[config.mk]
export PLATFORM = ihp-sg13g2
export DESIGN_NAME = mips_ctrl_pipe_flat
export DESIGN_NICKNAME = d
export VERILOG_FILES = /design/src/rtl/mips_ctrl_pipe_if.sv /design/src/rtl/mips_ctrl_pipe.sv /design/src/flat_wrapper.sv
export SDC_FILE = /design/constraint.sdc
export NUM_CORES = 1
export LEC_CHECK = 0
export BUFFER_PORTS_ARGS = -buffer_cell sg13g2_buf_2
export CORE_ASPECT_RATIO = 1.1
export CORE_MARGIN = 20
export CORE_UTILIZATION = 30
export CTS_CLUSTER_DIAMETER = 40
export DETAILED_ROUTE_END_ITERATION = 7
export GPL_TIMING_DRIVEN = 0
export PLACE_DENSITY = 0.51
export SLEW_MARGIN = 20
export SYNTH_ARGS = -nofsm -noshare
export SYNTH_HDL_FRONTEND = slang
export SYNTH_SLANG_ARGS = --single-unit
[constraint.sdc]
create_clock -name clk -period 1.9 [get_ports clk]
set_input_delay 0.285 -clock clk [delete_from_list [all_inputs] [get_ports clk]]
set_output_delay 0.285 -clock clk [all_outputs]
set_load 0.02 [all_outputs]
[src/rtl/mips_ctrl_pipe_if.sv]
// Bus bundle for the MIPS main-control decoder and its control pipeline.
// The master side presents ID-stage fields and per-stage stall/flush; the
// slave side returns the ID hold request and the packed stage control words.
interface mips_ctrl_pipe_if #(
   parameter int STAGES = 3
);
   logic                  id_valid;
   logic [5:0]            op;
   logic [4:0]            rs;
   logic [4:0]            rt;
   logic [4:0]            rd;
   logic [STAGES-1:0]     stall;
   logic [STAGES-1:0]     flush;
   logic                  id_stall;
   logic [15*STAGES-1:0]  stage_q;

   modport master (
      output id_valid, op, rs, rt, rd, stall, flush,
      input  id_stall, stage_q
   );

   modport slave (
      input  id_valid, op, rs, rt, rd, stall, flush,
      output id_stall, stage_q
   );
endinterface

[src/rtl/mips_ctrl_pipe.sv]
// Main-control decoder plus a STAGES-deep control pipeline (EX, MEM, WB, ...).
// Each stage has its own stall and flush; a load in EX whose destination is
// read by the ID instruction inserts exactly one bubble into EX.
module mips_ctrl_pipe #(
   parameter int STAGES   = 3,
   parameter int LINK_REG = 31
) (
   input logic             clk,
   input logic             rst,
   mips_ctrl_pipe_if.slave bus
);

   localparam logic [5:0] OP_R      = 6'b000000;
   localparam logic [5:0] OP_REGIMM = 6'b000001;
   localparam logic [5:0] OP_J      = 6'b000010;
   localparam logic [5:0] OP_JAL    = 6'b000011;
   localparam logic [5:0] OP_BEQ    = 6'b000100;
   localparam logic [5:0] OP_BNE    = 6'b000101;
   localparam logic [5:0] OP_BLEZ   = 6'b000110;
   localparam logic [5:0] OP_BGTZ   = 6'b000111;
   localparam logic [5:0] OP_LUI    = 6'b001111;
   localparam logic [5:0] OP_LW     = 6'b100011;
   localparam logic [5:0] OP_SW     = 6'b101011;
   localparam logic [4:0] LINK      = 5'(LINK_REG);

   // Field order matches the 15-bit slice layout of stage_q.
   typedef struct packed {
      logic [4:0] wreg;
      logic       valid;
      logic       jump;
      logic       mem_to_reg;
      logic       mem_write;
      logic       jal;
      logic       bal;
      logic       branch;
      logic       alusrc;
      logic       regdst;
      logic       regwrite;
   } ctrl_t;

   logic  is_r, is_regimm, is_j, is_jal, is_cond_br, is_imm, is_lui;
   logic  is_lw, is_sw, is_beq_bne, is_link_rt;
   logic  uses_rs, uses_rt, load_use;
   logic  [STAGES-1:0] hold;
   ctrl_t dec;
   ctrl_t id_word;
   ctrl_t s0;
   ctrl_t stage_r [STAGES];

   assign is_r       = (bus.op == OP_R);
   assign is_regimm  = (bus.op == OP_REGIMM);
   assign is_j       = (bus.op == OP_J);
   assign is_jal     = (bus.op == OP_JAL);
   assign is_beq_bne = (bus.op == OP_BEQ) | (bus.op == OP_BNE);
   assign is_cond_br = is_beq_bne | (bus.op == OP_BLEZ) | (bus.op == OP_BGTZ);
   assign is_imm     = (bus.op[5:3] == 3'b001);
   assign is_lui     = (bus.op == OP_LUI);
   assign is_lw      = (bus.op == OP_LW);
   assign is_sw      = (bus.op == OP_SW);
   // BLTZAL (10000) and BGEZAL (10001) are the only linking REGIMM forms.
   assign is_link_rt = is_regimm & (bus.rt[4:1] == 4'b1000);

   assign uses_rs = ~(is_j | is_jal | is_lui);
   assign uses_rt = is_r | is_beq_bne | is_sw;

   // Decode the ID-stage fields into a raw control word and destination.
   always_comb begin
      // NOTE: default every field first so no path leaves a signal unassigned,
      // which would otherwise infer a latch.
      dec            = '0;
      dec.jump       = is_j | is_jal;
      dec.jal        = is_jal;
      dec.bal        = is_link_rt;
      dec.mem_to_reg = is_lw;
      dec.mem_write  = is_sw;
      dec.branch     = is_cond_br | is_regimm;
      dec.alusrc     = is_lw | is_sw | is_imm;
      dec.regdst     = is_r;
      if (dec.jal || dec.bal)
         dec.wreg = LINK;
      else if (dec.regdst)
         dec.wreg = bus.rd;
      else
         dec.wreg = bus.rt;
      // Writes to $0 are dropped here so downstream forwarding never sees them.
      dec.regwrite = (is_r | is_lw | is_imm | is_jal | is_link_rt) & (dec.wreg != 5'd0);
   end

   // Gate the control bits with id_valid so an ID bubble travels as a no-op.
   always_comb begin
      id_word       = dec;
      id_word.valid = bus.id_valid;
      id_word[8:0]  = dec[8:0] & {9{bus.id_valid}};
   end

   // A stalled stage freezes itself and every stage upstream of it.
   always_comb begin
      hold = '0;
      for (int i = 0; i < STAGES; i++)
         hold[i] = |(bus.stall >> i);
   end

   assign s0       = stage_r[0];
   assign load_use = bus.id_valid & s0.valid & s0.mem_to_reg & s0.regwrite &
                     ((uses_rs & (bus.rs == s0.wreg)) | (uses_rt & (bus.rt == s0.wreg)));
   assign bus.id_stall = load_use | hold[0];

   for (genvar g = 0; g < STAGES; g++) begin : g_out
      assign bus.stage_q[g*15 +: 15] = stage_r[g];
   end

   // Advance the control pipeline: reset, then flush, then hold, then load.
   always_ff @(posedge clk) begin
      // NOTE: sequential state uses non-blocking assignments so every stage
      // samples its upstream neighbour's pre-edge value.
      if (rst) begin
         // NOTE: these are a handful of flops, not a RAM, so every stage is
         // cleared by reset and a bubble is guaranteed from the first edge.
         for (int i = 0; i < STAGES; i++)
            stage_r[i] <= '0;
      end else begin
         if (bus.flush[0])
            stage_r[0] <= '0;
         else if (!hold[0])
            stage_r[0] <= load_use ? ctrl_t'('0) : id_word;
         for (int i = 1; i < STAGES; i++) begin
            if (bus.flush[i])
               stage_r[i] <= '0;
            else if (!hold[i])
               stage_r[i] <= hold[i-1] ? ctrl_t'('0) : stage_r[i-1];
         end
      end
   end

endmodule

[src/flat_wrapper.sv]
// flat-port wrapper written by rule: the top's interface ports become plain ports
module mips_ctrl_pipe_flat 
#(
   parameter int STAGES   = 3,
   parameter int LINK_REG = 31
)
  (clk, rst, bus_id_valid, bus_op, bus_rs, bus_rt, bus_rd, bus_stall, bus_flush, bus_id_stall, bus_stage_q);
  mips_ctrl_pipe_if #(.STAGES(STAGES)) bus_i ();
  input logic clk;
  input logic rst;
  input wire logic [$bits(bus_i.id_valid)-1:0] bus_id_valid;
  input wire logic [$bits(bus_i.op)-1:0] bus_op;
  input wire logic [$bits(bus_i.rs)-1:0] bus_rs;
  input wire logic [$bits(bus_i.rt)-1:0] bus_rt;
  input wire logic [$bits(bus_i.rd)-1:0] bus_rd;
  input wire logic [$bits(bus_i.stall)-1:0] bus_stall;
  input wire logic [$bits(bus_i.flush)-1:0] bus_flush;
  output wire logic [$bits(bus_i.id_stall)-1:0] bus_id_stall;
  output wire logic [$bits(bus_i.stage_q)-1:0] bus_stage_q;
  assign bus_i.id_valid = bus_id_valid;
  assign bus_i.op = bus_op;
  assign bus_i.rs = bus_rs;
  assign bus_i.rt = bus_rt;
  assign bus_i.rd = bus_rd;
  assign bus_i.stall = bus_stall;
  assign bus_i.flush = bus_flush;
  assign bus_id_stall = bus_i.id_stall;
  assign bus_stage_q = bus_i.stage_q;
  mips_ctrl_pipe #(.STAGES(STAGES), .LINK_REG(LINK_REG)) u_core (.clk(clk), .rst(rst), .bus(bus_i));
endmodule
# Yosys cells after proc, flatten, opt, wreduce, memory -nomap -nowiden
# Memories as Yosys holds them, arrays and structs flattened.
# Cells that the tools add are included.
[totals]
ff_bits = 0
latch_bits = 0
mem_bits_rw = 45
romBits = 0
in_bits = 30
word_cells = 86
mem_count = 1
[op_classes]
n_addsub = 0
mul = 0
n_div = 0
magnitude_cmp = 0
n_eq_ne = 14
shifts = 0
n_mux = 34
bitwise_logic = 32
n_reduce_logical = 5
[memory_table]
columns = ["name", "words", "word_bits", "read_ports", "rd_clocked_by_memory_dff", "wr", "line", "source"]
rows = [
  ["u_core.stage_r", 3, 15, 3, 0, 3, "mips_ctrl_pipe.sv:48", "ctrl_t stage_r [STAGES];"],
]
[ops]
columns = ["op", "count"]
rows = [
  ["2-to-1 mux 15 bit", 9],
  ["== test 6 x 3 -> 1 bit (second input constant)", 4],
  ["2-to-1 mux 1 bit", 23],
  ["bitwise OR 1 bit", 22],
  ["== test 6 x 2 -> 1 bit (second input constant)", 2],
  ["== test 6 bit (second input constant)", 2],
  ["== test 5 bit", 2],
  ["2-to-1 mux 5 bit", 2],
  ["AND 9 bit", 1],
  ["AND 1 bit", 8],
  ["== test 6 x 1 -> 1 bit (second input constant)", 1],
  ["== test 6 x 4 -> 1 bit (second input constant)", 1],
  ["zero test 6 bit", 1],
  ["nonzero test 5 bit", 1],
  ["== test 4 bit (second input constant)", 1],
  ["== test 3 x 1 -> 1 bit (second input constant)", 1],
  ["OR reduction 3 bit", 1],
  ["OR reduction 2 bit", 1],
  ["logical OR 1 bit", 1],
  ["NOT 1 bit", 1],
]

# Longest topological paths before layout
# Gate-level depths: netlist of the first run.
[depth]
ltp_word = 9
depth_mapped = 7
mapped_depth_nobuf = 6

# Least setup slack after synthesis of the first run
# No wires, ideal clock.
[synth_path]
path_type = "in2reg"
from = "input port bus_op[5]"
to = "memory u_core.stage_r[0][7] (netlist name)"
setup_ps = 128
t_arrival_ps = 1202
slack_ps = 571
stages = 7
cell_sequence = "or4_1 buf_4 nor2_2 nor4_1 or3_1 or4_1 o21ai_1"
[synth_lines]
columns = ["element", "line", "source"]
rows = [
  ["start, declared", "flat_wrapper.sv:12", "input wire logic [$bits(bus_i.op)-1:0] bus_op;"],
  ["end, declared", "mips_ctrl_pipe.sv:48", ""],
]

==> results.yml, run 1 <==
drt:
  drtAntennaViolNets: 0
  via_per_inst: 5.16
  vias: 1935
  wire_per_inst_um: 24.4
  drt_pass1_iterations: 4
  wirelength_um: 9140
  routed-wl-metal4_um: 126
  wl_metal2_um: 5240
  drc: 0
  dr.first_iter.drc_count: 90
  wl_metal3_um: 3780
clock_network:
  cts_max_path_buffers: 2
  numClockSinks: 45
  clk_pin_slew_ps: 40
  ctsHtreeMaxLevel: 3
  ctsRootBufferMaster: "buf_4"
  cts_setup_buffers: 0
  cts_tree: "done"
  hold_buffers: 0
  cts_resized: 0
  cts_buffers: 9
  clk_latency_ps: 230
logic_synthesis:
  synth-seq-cells: 45
  synthSimpleGateAreaFrac_pct: 17.2
  synth_mux_area_share_pct: 0
  synth_area_um2: 3960
  ys_warn_count: 1
  synth_xor_area_share_pct: 3.66
  ys_top_cells_by_area: "dfrbpq_1, a22oi_1, o21ai_1, inv_1, nand2_1"
  syn_inst: 238
  synth_comb_area_leader: "simple AND/OR/NAND/NOR gates"
  ys_seq_area_share_pct: 55.6
  synth_compound_area_share_pct: 16.5
  synthDominantCellAreaShare_pct: 55.6
  ys_types: 28
  avgSynthCellArea_um2: 16.6
  yosys.area.top_type: "dfrbpq_1"
final_layout:
  multi_input_area_um2: 1480
  num-fill-cells: 858
  final_area_um2: 5150
  diodes: 0
  drive_above_1_share_pct: 23.2
  largest_reg_flops: 45
  regArea_um2: 2200
  nNetsFinal: 404
  finalNonFillerCells: 375
  top_regs: "u_core.stage_r (45)"
  areaGrowthSynthToFinish_pct: 29.9
  largest-register: "u_core.stage_r"
timing:
  fmax_mhz: 590
  slew_headroom_pct: 80.1
  drv_slew: 0
  drv_fanout: 0
  period_share_pct: 89.2
  period_minus_slack_ps: 1700
  hold_viol: 0
  tns_ps: 0
  finalSetupViolCount: 0
  tightest_slew_ps: 499
  skew_ps: 3.82
  rsz0062_at_grt: "no"
die:
  die_h_um: 161
  pin_count: 76
  die_w_um: 150
  floorplan.initialDensity_pct: 31.0
  core_um2: 12800
  tap_cells: 0
  std_cell_rows: 31
  die-area_um2: 24000
power:
  peakVddDrop_mv: 4.68
  p_per_area_nw_per_um2: 344
  p_leak_nw: 487
grt:
  gr-usage-metal3_pct: 8.03
  antenna_found_initial: 0
  busiest_layer: "Metal2"
  first_global_vias: 2105
  grt_pass1_wl_um: 14200
  grtUsagemetal4_pct: 0
  track_usage_pct: 5.39
  use_metal2_pct: 14.2
  grt_max_degree: 9
  grt_overflow: 0
setup_path:
  required_ps: 1620
  crit_family: "simple AND/OR/NAND/NOR gates"
  arrival_ps: 1410
  cp_max_fo: 4
  start_kind: "flop"
  worstPathCellList: "nand4_1 -> or4_1 -> nor4_1 -> or3_1 -> buf_2"
  cp-end-kind: "output port"
  slowest_stage: "or4_1"
  critical_path_class: "flop to output port"
  slowest_delay_ps: 260
  crit_buf_inv: 1
run:
  drv_cap: 0
placement:
  post-dp-hpwl_um: 7680
  io_buffer_count: 73
  dp_cells: 363
  post_dp_cell_area_um2: 5000
  place_congestion: 0.518
hold_path:
  hold_class: "flop to flop"
outcome:
  outcome: "completed"
==> cell families (layout without fill, tap and decap cells) <==
| logic type | count (synthesis) | count (layout) |
|---|---|---|
| other | 1 | 45 |
| buffers and inverters | 44 | 137 |
| AO/OA/AOI/OAI | 64 | 64 |
| flip-flops | 45 | 45 |
| AND/OR/NAND/NOR | 74 | 74 |
| XOR/XNOR | 10 | 10 |
==> path summary, 6_finish.rpt <==
check	start	to	slack, ps	cells past startpoint
hold reg to reg	u_core.stage_r[0][8]	u_core.stage_r[0][8]	300	2
setup / recovery	u_core.stage_r[0][9]	bus_id_stall	200	5
hold / removal	u_core.stage_r[0][8]	u_core.stage_r[0][8]	300	2
setup reg to reg	u_core.stage_r[0][9]	u_core.stage_r[0][12]	470	6
==> worst register-to-register path: stages (launching register included) <==
cell	delay (ps)
dfrbpq_1	220
nand4_1	210
or4_1	260
nor4_1	190
or3_1	180
nand2b_1	160
o21ai_1	90
==> final cells by class <==
type / count / share of cell area [%]
clock inverter: 3 / 0.317
timing repair buffer: 81 / 14.0
tie: 45 / 6.34
buffer: 11 / 1.76
inverter: 33 / 3.49
clock buffer: 9 / 2.54
multi-input combinational: 148 / 28.8
sequential: 45 / 42.8
==> power breakdown <==
group,internal [W],switching (W)
Sequential,0.00128,0.00000194
Combinational,0.0000410,0.0000626
Clock,0.000179,0.000209
==> synthesized netlist by cell type (all sizes together) <==
library cell and instances:
or3 2, nand4 1, nand2b 6, o21ai 20, nand2 20, xor2 6, nor2 8, nor4 6
nand3b 1, xnor2 4, or4 5, nand3 2, nor2b 4, or2 5, inv 33, and3 1
a22oi 32, a21oi 8, a21o 4, buf 11, dfrbpq 45, nor3 11, and2 2, tiehi 1
==> through the flow <==
step / utilization [%] / power [W] / setup slack, ps / hold WS [ps]
after floorplan: - / 0.00136 / 571 / 331
after global placement: 38.7 / 0.00140 / 268 / 287
after detailed placement: 39.2 / 0.00140 / 295 / 292
after CTS: 40.3 / 0.00179 / 167 / 297
after global routing: 40.3 / 0.00184 / 61.9 / 304
final: 40.3 / 0.00177 / 204 / 301
==> metal layers <==
metal | part of all wire, % | vias to the layer above
Metal1 | - | 1080
Metal2 | 57 | 826
Metal3 | 41 | 29
Metal4 | 1.4 | 0
Metal5 | 0 | -
==> cells in the final DEF, fill, tap and decap left out <==
master | synthesis | layout
nand3b_1 | 1 | 1
tiehi | 1 | 45
nand2_2 | 1 | 1
o21ai_1 | 20 | 20
nand2b_1 | 6 | 6
xor2_1 | 6 | 6
or3_1 | 2 | 2
inv_1 | 33 | 36
nor2_2 | 1 | 1
and2_1 | 2 | 2
a22oi_1 | 32 | 32
a21o_1 | 4 | 4
a21oi_1 | 8 | 8
nor2_1 | 7 | 7
or2_1 | 5 | 5
nand3_1 | 2 | 2
nand4_1 | 1 | 1
nand2_1 | 19 | 19
dfrbpq_1 | 45 | 45
buf_4 | 1 | 10
buf_1 | 8 | 16
nor3_1 | 11 | 11
buf_2 | 2 | 75
or4_1 | 5 | 5
nor2b_1 | 4 | 4
nor4_1 | 6 | 6
xnor2_1 | 4 | 4
and3_1 | 1 | 1
Note: power is estimated with default switching activity, not from simulation.
==> run 2: changes to the inputs <==
--- a/config.mk
+++ b/config.mk
@@ -6,12 +6,11 @@
 export NUM_CORES = 1
 export LEC_CHECK = 0
 export BUFFER_PORTS_ARGS = -buffer_cell sg13g2_buf_2
-export CORE_ASPECT_RATIO = 1.1
 export CORE_MARGIN = 20
 export CORE_UTILIZATION = 30
 export CTS_CLUSTER_DIAMETER = 40
 export DETAILED_ROUTE_END_ITERATION = 7
-export GPL_TIMING_DRIVEN = 0
+export GPL_TIMING_DRIVEN = 1
 export PLACE_DENSITY = 0.51
 export SLEW_MARGIN = 20
 export SYNTH_ARGS = -nofsm -noshare
==> run 2 against run 1 <==
Compared with the run above:
- non-clock buffer count is 5 lower
- cell count fell by 1.3%
- core utilization rose by 0.30 points
- die area is essentially flat
- cell area fell by 0.78%
- critical path depth unchanged
- sequential share of layout area up 0.33 points
- maximum frequency up 0.68%
==> results.yml, run 2 (synthesis results as in run 1) <==
setup_path:
  crit_buf_inv: 1
  required_ps: 1620
  arrival_ps: 1400
  crit_family: "simple AND/OR/NAND/NOR gates"
  worstPathCellList: "nand4_1 -> or4_1 -> nor4_1 -> or3_1 -> buf_2"
  r2r_slack_ps: 490
  r2r_cells: 6
  cp-end-kind: "output port"
  cp.depth: 5
  slowest_stage: "or4_1"
  critical_path_class: "flop to output port"
  cp_max_fo: 4
  start_kind: "flop"
  slowest_delay_ps: 280
final_layout:
  mostFrequentLayoutCell: "buf_2"
  top_regs: "u_core.stage_r (45)"
  layout_common_cells: "buf_2, dfrbpq_1, tiehi"
  nNetsFinal: 399
  drive_above_1_share_pct: 23.8
  diodes: 0
  final_area_um2: 5110
  largest_reg_flops: 45
  largest-register: "u_core.stage_r"
  finalNonFillerCells: 370
  areaGrowthSynthToFinish_pct: 28.9
placement:
  dp_cells: 358
  place_congestion: 0.508
  post_dp_cell_area_um2: 4960
  post-dp-hpwl_um: 7510
  io_buffer_count: 75
die:
  die_h_um: 155
  tap_cells: 0
  core_um2: 12600
  die_w_um: 155
  pin_count: 76
  floorplan.initialDensity_pct: 31.5
  die-area_um2: 24000
  std_cell_rows: 29
drt:
  drt_pass1_iterations: 4
  drc: 0
  wire_per_inst_um: 24.3
  drtAntennaViolNets: 0
  vias: 1950
  wirelength_um: 8990
  dr.first_iter.drc_count: 54
  via_per_inst: 5.27
timing:
  period_minus_slack_ps: 1680
  period_share_pct: 88.6
  skew_ps: 3.79
  hold_viol: 0
  tightest_slew_ps: 500
  drv_slew: 0
  finalSetupViolCount: 0
  tns_ps: 0
  fmax_mhz: 594
  drv_fanout: 0
  slew_headroom_pct: 80.1
  rsz0062_at_grt: "no"
grt:
  grt_max_degree: 9
  antenna_found_initial: 0
  first_global_vias: 2042
  grt_overflow: 0
  track_usage_pct: 5.25
  grt_pass1_wl_um: 13600
clock_network:
  numClockSinks: 45
  cts_max_path_buffers: 2
  hold_buffers: 0
  cts_resized: 0
  ctsRootBufferMaster: "buf_4"
  cts_setup_buffers: 0
  clk_latency_ps: 230
  clk_pin_slew_ps: 40
  ctsHtreeMaxLevel: 3
  cts_tree: "done"
  cts_buffers: 9
outcome:
  outcome: "completed"
hold_path:
  hold_class: "input pin to flop"
  min_delay_path_depth: 3
run:
  drv_cap: 0
power:
  peakVddDrop_mv: 3.60
  p_leak_nw: 478
  p_per_area_nw_per_um2: 345
==> run 2: where the power goes <==
group          switching [W]  total (W)  internal [W]
clock network       0.000202   0.000382      0.000179
registers         0.00000201    0.00128       0.00128
logic              0.0000612   0.000101     0.0000396
total               0.000266    0.00176       0.00150
==> run 2: final timing paths <==
kind | from | end
min | bus_rt[4] | u_core.stage_r[0][4]
max | u_core.stage_r[0][7] | bus_id_stall
min reg2reg | u_core.stage_r[0][8] | u_core.stage_r[0][8]
max reg2reg | u_core.stage_r[0][7] | u_core.stage_r[0][12]
==> run 2: layout make-up <==
type / count / area [µm²]
repair buffers: 87 / 771
flip-flops and latches: 45 / 2200
multi-input cells: 148 / 1480
inverters: 33 / 180
clock buffers: 9 / 131
tie cells: 45 / 327
fillers: 832 / 7470
clock inverters: 3 / 16.3
==> run 2: per-layer routing <==
metal / global-route usage (%) / share of wire, % / routed length, µm / vias to the layer above
Metal1: - / - / - / 1073
Metal2: 13.1 / 54 / 4880 / 860
Metal3: 8.46 / 45 / 4050 / 14
Metal4: 0 / 0.39 / 35 / 3
Metal5: 0 / 0.30 / 27 / -
==> run 2: per-stage QoR <==
stage                     power, W  hold WS, ps  setup WS (ps)  util [%]
after floorplan            0.00136          331            571         -
after global placement     0.00140          299            276      39.5
after detailed placement   0.00140          302            323      39.5
after CTS                  0.00178          274            161      40.6
after global routing       0.00183          271           81.3      40.6
final                      0.00176          281            216      40.6
==> run 2: tightest hold or removal path: stages <==
cell     delay [ps]
buf_2            80
nand3_1          60
o21ai_1          50
==> run 3: changes to the inputs <==
--- a/config.mk
+++ b/config.mk
@@ -6,12 +6,14 @@
 export NUM_CORES = 1
 export LEC_CHECK = 0
 export BUFFER_PORTS_ARGS = -buffer_cell sg13g2_buf_2
+export CORE_ASPECT_RATIO = 1.1
 export CORE_MARGIN = 20
 export CORE_UTILIZATION = 30
 export CTS_CLUSTER_DIAMETER = 40
 export DETAILED_ROUTE_END_ITERATION = 7
 export GPL_TIMING_DRIVEN = 1
 export PLACE_DENSITY = 0.51
+export RECOVER_POWER = 25
 export SLEW_MARGIN = 20
 export SYNTH_ARGS = -nofsm -noshare
 export SYNTH_HDL_FRONTEND = slang
==> run 3 against run 2 <==
Compared with the run above:
- critical path depth stayed put
- critical path type unchanged
- hold slack gained 29 ps
- count of clock-buffer cells in the layout did not move
- largest power group unchanged
- die area is essentially flat
- critical endpoint unchanged
- highest routed layer is now Metal4
==> results.yml, run 3 (synthesis results as in run 1) <==
drt:
  drc: 0
  dr.first_iter.drc_count: 64
  wire_per_inst_um: 24.7
  drt_pass1_iterations: 4
  vias: 1965
  wirelength_um: 9130
  via_per_inst: 5.33
  drtAntennaViolNets: 0
grt:
  use_metal2_pct: 13.8
  grt_overflow: 0
  grt_pass1_wl_um: 14000
  grtUsagemetal4_pct: 0
  track_usage_pct: 5.38
  grt_max_degree: 9
  first_global_vias: 2095
  gr-usage-metal3_pct: 8.28
  antenna_found_initial: 0
  busiest_layer: "Metal2"
clock_network:
  cts_max_path_buffers: 2
  clk_latency_ps: 230
  cts_setup_buffers: 0
  cts_buffers: 9
  cts_resized: 0
  clk_pin_slew_ps: 50
  hold_buffers: 0
  ctsRootBufferMaster: "buf_4"
  numClockSinks: 45
  ctsHtreeMaxLevel: 3
  cts_tree: "done"
setup_path:
  critical_path_class: "flop to output port"
  cp_max_fo: 4
  start_kind: "flop"
  r2r_slack_ps: 520
  cp-end-kind: "output port"
  arrival_ps: 1380
  required_ps: 1620
  r2r_cells: 6
timing:
  period_share_pct: 87.8
  fmax_mhz: 599
  hold_viol: 0
  whs_ps: 310
  tightest_slew_ps: 476
  rsz0062_at_grt: "no"
  slew_headroom_pct: 81.0
  drv_fanout: 0
  drv_slew: 0
  period_minus_slack_ps: 1670
  tns_ps: 0
  skew_ps: 5.69
  setup_ws_ps: 231
  finalSetupViolCount: 0
power:
  peakVddDrop_mv: 3.09
  p_leak_nw: 490
  p_per_area_nw_per_um2: 351
outcome:
  outcome: "completed"
die:
  std_cell_rows: 31
  die-area_um2: 24000
  tap_cells: 0
  pin_count: 76
  die_w_um: 150
  core_um2: 12800
  die_h_um: 161
  floorplan.initialDensity_pct: 31.0
final_layout:
  nNetsFinal: 398
  largest_reg_flops: 45
  num-fill-cells: 856
  diodes: 0
  largest-register: "u_core.stage_r"
  areaGrowthSynthToFinish_pct: 27.7
  top_regs: "u_core.stage_r (45)"
  drive_above_1_share_pct: 17.9
  mostFrequentLayoutCell: "buf_2"
  layout_common_cells: "buf_2, dfrbpq_1, tiehi"
hold_path:
  min_delay_path_depth: 4
  hold_class: "input pin to flop"
placement:
  post-dp-hpwl_um: 7530
  dp_slack_ps: 318
  place_congestion: 0.524
  io_buffer_count: 75
run:
  drv_cap: 0
run 3: final cells by class:
type                       instances  area (µm²)  share of cell area (%)
clock buffer                       9         131                    2.58
clock inverter                     3        16.3                   0.323
inverter                          33         180                    3.55
multi-input combinational        148        1480                    29.2
sequential                        45        2200                    43.5
tie                               45         327                    6.45
timing repair buffer              86         724                    14.3
run 3: metrics by stage:
step           power, W  utilization, %  instances  area [µm²]
2_1_floorplan   0.00136               -        282        4280
3_3_place_gp    0.00140            38.8        357        4960
3_5_place_dp    0.00140            38.8        357        4960
4_1_cts         0.00179            40.0        369        5100
5_1_grt         0.00184            39.6        369        5060
6_report        0.00178            39.6        369        5060
run 3: layer usage:
| layer | vias to the layer above | wire (µm) |
|---|---|---|
| Metal5 | - | 0 |
| Metal1 | 1075 | - |
| Metal2 | 869 | 5100 |
| Metal4 | 0 | 101 |
| Metal3 | 21 | 3930 |
run 3: critical path, cell delays in order, from the launching register on:
cell	delay, ps
dfrbpq_1	240
nand4_1	210
or4_1	280
nor4_1	160
or3_1	160
buf_2	110
run 3: power breakdown:
group          switching [W]  internal (W)  total, W
logic              0.0000610     0.0000393  0.000100
registers         0.00000209       0.00128   0.00128
clock network       0.000214      0.000179  0.000394
run 3: worst paths after layout:
path / start / endpoint
setup reg to reg: u_core.stage_r[0][7] / u_core.stage_r[0][14]
setup / recovery: u_core.stage_r[0][7] / bus_id_stall
hold / removal: bus_flush[2] / u_core.stage_r[2][2]
hold reg to reg: u_core.stage_r[0][8] / u_core.stage_r[0][8]
